`src/rtl/integer_vector_pkg.sv`:
```
// Purpose: shared types and helpers for the integer vector stream source.
// Latency: n/a (types and constant functions only).
// Backpressure: n/a.
package integer_vector_pkg;

    // Sequencer states: wait for start, emit beats, one-cycle completion pulse.
    typedef enum logic [1:0] {
        ST_IDLE   = 2'd0,
        ST_STREAM = 2'd1,
        ST_DONE   = 2'd2
    } stream_state_t;

    // Number of beats needed to emit a WIDTH-element vector MULTS lanes at a time.
    function automatic int calc_beats(input int width, input int mults);
        return width / mults;
    endfunction

endpackage

```
`src/rtl/integer_vector_stream_source_vector_bank.sv`:
```
// Purpose: WIDTH x BITS element store with one write port and a MULTS-lane read.
// Latency: write lands on the next rising edge; read is combinational from rd_beat.
// Backpressure: none; caller qualifies wr_en.
//
// Ports: clk; wr_en/wr_addr/wr_data write one element; rd_beat selects
// the beat and rd_data[g] returns element rd_beat*MULTS+g.
// Storage is deliberately not reset so contents survive a reset.
module vector_bank
    import integer_vector_pkg::*;
#(
    parameter int BITS  = 16,
    parameter int WIDTH = 30,
    parameter int MULTS = 3,
    parameter int AW    = (WIDTH > 1) ? $clog2(WIDTH) : 1,
    parameter int BW    = 1
) (
    input  logic                       clk,
    input  logic                       wr_en,
    input  logic [AW-1:0]              wr_addr,
    input  logic [BITS-1:0]            wr_data,
    input  logic [BW-1:0]              rd_beat,
    output logic [MULTS-1:0][BITS-1:0] rd_data
);

    logic [BITS-1:0] mem [WIDTH];

    always_ff @(posedge clk) begin
        if (wr_en) begin
            mem[wr_addr] <= wr_data;
        end
    end

    always_comb begin
        logic [AW-1:0] idx;
        rd_data = '0;
        idx     = '0;
        for (int g = 0; g < MULTS; g++) begin
            idx        = AW'(int'(rd_beat) * MULTS + g);
            rd_data[g] = mem[idx];
        end
    end

endmodule

```
`src/rtl/integer_vector_stream_source.sv`:
```
// Purpose: holds vectors A and B and streams them MULTS lanes per beat on start.
// Latency: first beat one cycle after start is sampled; done one cycle after last beat.
// Backpressure: none by default; with INTEGER_VECTOR_STREAM_STALL_EN, stall holds the beat.
//
// Ports: clk, rstn (async active-low); wr_en/wr_sel/wr_addr/wr_data load
// bank A (wr_sel=0) or B (wr_sel=1); start launches one stream; busy, out_valid,
// vector_a/vector_b lanes and done describe the stream.
// Optional build macro: INTEGER_VECTOR_STREAM_STALL_EN adds the stall input.
module integer_vector_stream_source
    import integer_vector_pkg::*;
#(
    parameter int BITS  = 16,
    parameter int WIDTH = 30,
    parameter int MULTS = 3
) (
    input  logic                         clk,
    input  logic                         rstn,
    input  logic                         wr_en,
    input  logic                         wr_sel,
    input  logic [$clog2(WIDTH)-1:0]     wr_addr,
    input  logic [BITS-1:0]              wr_data,
    input  logic                         start,
`ifdef INTEGER_VECTOR_STREAM_STALL_EN
    input  logic                         stall,
`endif
    output logic                         busy,
    output logic                         out_valid,
    output logic [MULTS-1:0][BITS-1:0]   vector_a,
    output logic [MULTS-1:0][BITS-1:0]   vector_b,
    output logic                         done
);

    localparam int BEATS = calc_beats(WIDTH, MULTS);
    localparam int AW    = $clog2(WIDTH);
    localparam int BW    = (BEATS > 1) ? $clog2(BEATS) : 1;

    if ((WIDTH % MULTS) != 0) begin : g_bad_cfg
        $error("integer_vector_stream_source: WIDTH must be a multiple of MULTS");
    end

    stream_state_t state_q, state_d;
    logic [BW-1:0] beat_q, beat_d;
    logic          stall_act;
    logic          wr_ok;
    logic [MULTS-1:0][BITS-1:0] rd_a, rd_b;

`ifdef INTEGER_VECTOR_STREAM_STALL_EN
    assign stall_act = stall;
`else
    assign stall_act = 1'b0;
`endif

    // Banks are writable whenever no stream is reading them; out-of-range
    // addresses are dropped so a bad index can never alias a real element.
    assign wr_ok = wr_en && (state_q != ST_STREAM) && (32'(wr_addr) < WIDTH);

    vector_bank #(.BITS(BITS), .WIDTH(WIDTH), .MULTS(MULTS), .AW(AW), .BW(BW)) u_bank_a (
        .clk     (clk),
        .wr_en   (wr_ok && !wr_sel),
        .wr_addr (wr_addr),
        .wr_data (wr_data),
        .rd_beat (beat_q),
        .rd_data (rd_a)
    );

    vector_bank #(.BITS(BITS), .WIDTH(WIDTH), .MULTS(MULTS), .AW(AW), .BW(BW)) u_bank_b (
        .clk     (clk),
        .wr_en   (wr_ok && wr_sel),
        .wr_addr (wr_addr),
        .wr_data (wr_data),
        .rd_beat (beat_q),
        .rd_data (rd_b)
    );

    always_ff @(posedge clk or negedge rstn) begin
        if (!rstn) begin
            state_q <= ST_IDLE;
            beat_q  <= '0;
        end else begin
            state_q <= state_d;
            beat_q  <= beat_d;
        end
    end

    always_comb begin
        state_d = state_q;
        beat_d  = beat_q;
        unique case (state_q)
            ST_IDLE: begin
                if (start) begin
                    state_d = ST_STREAM;
                    beat_d  = '0;
                end
            end
            ST_STREAM: begin
                if (!stall_act) begin
                    if (beat_q == BW'(BEATS - 1)) begin
                        state_d = ST_DONE;
                        beat_d  = '0;
                    end else begin
                        beat_d = beat_q + 1'b1;
                    end
                end
            end
            ST_DONE: begin
                // start here is intentionally not queued.
                state_d = ST_IDLE;
            end
            default: begin
                state_d = ST_IDLE;
                beat_d  = '0;
            end
        endcase
    end

    // Outputs decode straight from state so reset clears them immediately.
    assign busy      = (state_q == ST_STREAM);
    assign out_valid = busy && !stall_act;
    assign done      = (state_q == ST_DONE);
    assign vector_a  = out_valid ? rd_a : '0;
    assign vector_b  = out_valid ? rd_b : '0;

endmodule

```
`config.mk`:
```
export PLATFORM = asap7
export DESIGN_NAME = integer_vector_stream_source
export DESIGN_NICKNAME = d
export VERILOG_FILES = /design/src/rtl/integer_vector_pkg.sv /design/src/rtl/integer_vector_stream_source_vector_bank.sv /design/src/rtl/integer_vector_stream_source.sv
export SDC_FILE = /design/constraint.sdc
export NUM_CORES = 2
export LEC_CHECK = 0
export ABC_AREA = 0
export BUFFER_PORTS_ARGS = -buffer_cell BUFx3_ASAP7_75t_R
export CAP_MARGIN = 20
export CORE_AREA = 1 1 37.3 64.6
export CORNER = WC
export CTS_CLUSTER_SIZE = 24
export DETAILED_ROUTE_END_ITERATION = 6
export DIE_AREA = 0 0 38.3 65.6
export SKIP_CTS_REPAIR_TIMING = 1
export SLEW_MARGIN = 20
export SYNTH_ARGS = -nofsm -noshare
export SYNTH_HDL_FRONTEND = slang
export SYNTH_SLANG_ARGS = --single-unit
```
`constraint.sdc`:
```
# times in ps, capacitances in fF
create_clock -name clk -period 1060 [get_ports clk]
set_input_delay 0 -clock clk [delete_from_list [all_inputs] [get_ports clk]]
set_output_delay 0 -clock clk [all_outputs]
set_load 2 [all_outputs]
```
==> metrics <==
outcome complete, no violations; RSZ-0062 raised after global routing false; critical path data required time 1060 ps; critical path endpoint category output port; Die W 38.3 um; NumNets Final 7648; P_sw 2650 uW; max_cap viols 0; Mapped Area 915 um2; CTS Buffer Depth 3; largest net degree at the start of global routing 99; Pleak 11.6 uW; Crit. Startpoint beat_q[1]; R2R setup slack 227 ps; final slew viol count 0; startpoint types register; DR iter-0 viols 1734; gpl congestion 0.624; register area share after synthesis 30.9%; clock power share 12.5%; drt first pass iters 7; total track usage 13.6%; Pint 3500 uW; YS warnings 1; Mapped Cells 8023; Core ar. 2300 um2; wire length per cell 3.67 um; switching part of the total 43.0%; fin crit period 1018 ps; WP data arrival 1018 ps; fraction of layout instances using a drive strength above 1 30.6%; fmax 0.982 GHz; wire length on M4 2900 um; Clock transition at path regs 24 ps; initial cell density of the core 39.8%; final core utilization 40.6%; hold_ws 6.29 ps; worst reg-to-reg path cell count 8; GR Util M3 31.6%; drt drc 0; die height 65.6 um; M2 Track Usage GR 27.2%; Cell variety after synth 33; post-route setup TNS 0 ps; # setup viols final 0; CTS tree built; Fin. Hold Viols 0; clk root buf BUFx16f; routed length on M3 16400 um; dpl hpwl 20400 um; Critical Path Sink vector_a[23]; Final Cycle Share 96.1%; n_diodes 0; area grow syn2layout 2.17%; worst-skew pair later-pin latency 134 ps; vias in the first global route 61600; slew at the pin with the worst max-slew slack 288 ps; combinational cell fraction of total power 64.6%; gr busiest metal M3; dpl cells 8092; Total Routed Length 30300 um; critical path peak fanout 71; sequential cell fraction of total power 22.9%; worst reg2reg path endpoint u_bank_a.mem[6][13]; Synth Register Bits 966; Slew HR 9.87%; grt total ovfl 0; Clock Skew 13.1 ps; Finished Layout Cells 8251; fill count 11500; wl on M2 9640 um; Antenna Nets Post-Route 0; Crit Path Class register to output port; Max IR drop VDD 3.04 mV; clk sinks 966; site row count 235; Hold WC Path Type primary input to register; io pins 125; r2r startpoint state_q[1]; CTS Buf Count 52; global-route wire length before repair 41000 um; pwr/cell area 6600 nW/um2; number of vias per cell 8.88; Syn Area/Cell 0.114 um2; DR vias 73300; Die ar. 2510 um2; CTS HTree Levels 2; Port Buffer Count 124; M4 track demand over resource 2.57%
==> worst max-delay path, stage by stage (launching register included) <==
cell,delay [ps]
DFFASRHQNx1,161
BUFx6f,89
BUFx5,114
BUFx2,129
NAND2x1,32
OA211x2,63
AO221x1,47
OA211x2,55
AO21x1,36
AO32x1,69
BUFx3,45
==> placed cells by master (no fill, tap or decap), types with 2 or more instances in the layout <==
master	instances
AO33x2	29
AND5x1	3
XNOR2x2	7
OA21x2	173
BUFx12f	3
DFFASRHQNx1	6
BUFx4f	10
OR3x1	260
AO221x1	55
AO21x2	2
AND3x1	31
BUFx5	32
AOI211x1	19
DFFHQNx1	960
AND2x2	606
BUFx16f	8
AOI21x1	156
BUFx2	155
BUFx10	13
INVx1	429
INVx6	2
TIEHIx1	6
AO21x1	1549
AO32x1	35
AND4x1	32
INVx3	6
NAND2x1	687
OR4x1	4
OAI21x1	97
BUFx3	164
OR2x2	132
BUFx6f	29
NOR2x1	990
OA211x2	913
BUFx24	50
==> worst min path at each step <==
stage / from / to / slack, ps / depth (start not counted)
floorplan: rstn / beat_q[0] / -28 / 0
global placement: rstn / beat_q[3] / -3 / 1
detailed placement: rstn / beat_q[3] / -2 / 1
CTS: rstn / beat_q[3] / -165 / 1
global route: wr_data[4] / u_bank_b.mem[14][4] / 2 / 4
finish: wr_data[5] / u_bank_b.mem[16][5] / 6 / 5
==> through the flow <==
| step | setup WS (ps) | cell area [um2] | total power, uW |
|---|---|---|---|
| 3_5_place_dp | 209 | 899 | 5360 |
| 2_1_floorplan | 520 | 915 | 4440 |
| 4_1_cts | 47.7 | 928 | 6110 |
| 6_report | 41.6 | 934 | 6170 |
| 5_1_grt | 19.9 | 934 | 6330 |
| 3_3_place_gp | 209 | 898 | 5340 |
==> state kept, by name (all words and copies together), names as in the netlist <==
signal,flops
beat_q,4
state_q,2
u_bank_a.mem,480
u_bank_b.mem,480
==> cells in the mapped netlist <==
| master | n | area [um2] |
|---|---|---|
| DFFHQNx1 | 960 | 280 |
| NAND2x2 | 1 | 0.146 |
| AO221x1 | 55 | 8.02 |
| TIEHIx1 | 1 | 0.0437 |
| AND5x1 | 3 | 0.350 |
| NAND2x1 | 687 | 60.1 |
| AND3x1 | 31 | 2.71 |
| AO33x2 | 29 | 4.23 |
| BUFx4f | 1 | 0.117 |
| OA21x2 | 173 | 17.7 |
| BUFx3 | 33 | 2.89 |
| AOI211x1 | 19 | 3.32 |
| AO211x2 | 1 | 0.233 |
| INVx1 | 431 | 18.9 |
| BUFx2 | 804 | 58.6 |
| OR2x2 | 132 | 11.5 |
| AND4x1 | 32 | 3.27 |
| OA211x2 | 913 | 106 |
| AO21x1 | 1551 | 136 |
| OAI21x1 | 97 | 11.3 |
| DFFASRHQNx1 | 6 | 2.27 |
| XNOR2x2 | 7 | 1.12 |
| AOI21x1 | 156 | 18.2 |
| AND2x2 | 606 | 53.0 |
| INVx3 | 1 | 0.0729 |
| INVx2 | 1 | 0.0583 |
| OAI22x1 | 1 | 0.146 |
| AO32x1 | 35 | 4.08 |
| OR4x1 | 4 | 0.408 |
| OR5x1 | 1 | 0.117 |
| OR3x1 | 260 | 22.7 |
| BUFx6f | 1 | 0.146 |
| NOR2x1 | 990 | 86.6 |
==> power groups by stage <==
stage / registers [uW] / clock network (uW) / logic, uW
floorplan: 1410 / 0 / 3030
global placement: 1440 / 0 / 3910
detailed placement: 1440 / 0 / 3920
CTS: 1410 / 771 / 3930
global route: 1420 / 796 / 4110
finish: 1410 / 771 / 3990
==> cell families after synthesis <==
kind of cell	synth area share, %
AOI/OAI and AO/OA	33.8
xor gates and xnor gates	0.123
buffers and inverters	8.83
DFF	30.9
other	0.00478
and+or+nand+nor	26.4
==> final cells by class <==
cell class	count	area (um2)	area share (%)
Multi-Input combinational cell	5784	552	59.0
Sequential cell	966	282	30.2
Timing Repair Buffer	379	35.4	3.79
Clock buffer	85	27.3	2.92
Inverter	433	19.2	2.05
Tap cell	588	17.1	1.84
Clock inverter	10	1.34	0.144
Tie cell	6	0.262	0.0281
==> layer usage <==
metal / vias to the layer above / share of wire (%)
M7: - / 0.39
M6: 14 / 0.040
M5: 20 / 4.1
M4: 506 / 9.6
M3: 4786 / 54
M2: 41300 / 32
M1: 26600 / -
Power figures use the tool's default switching activity.
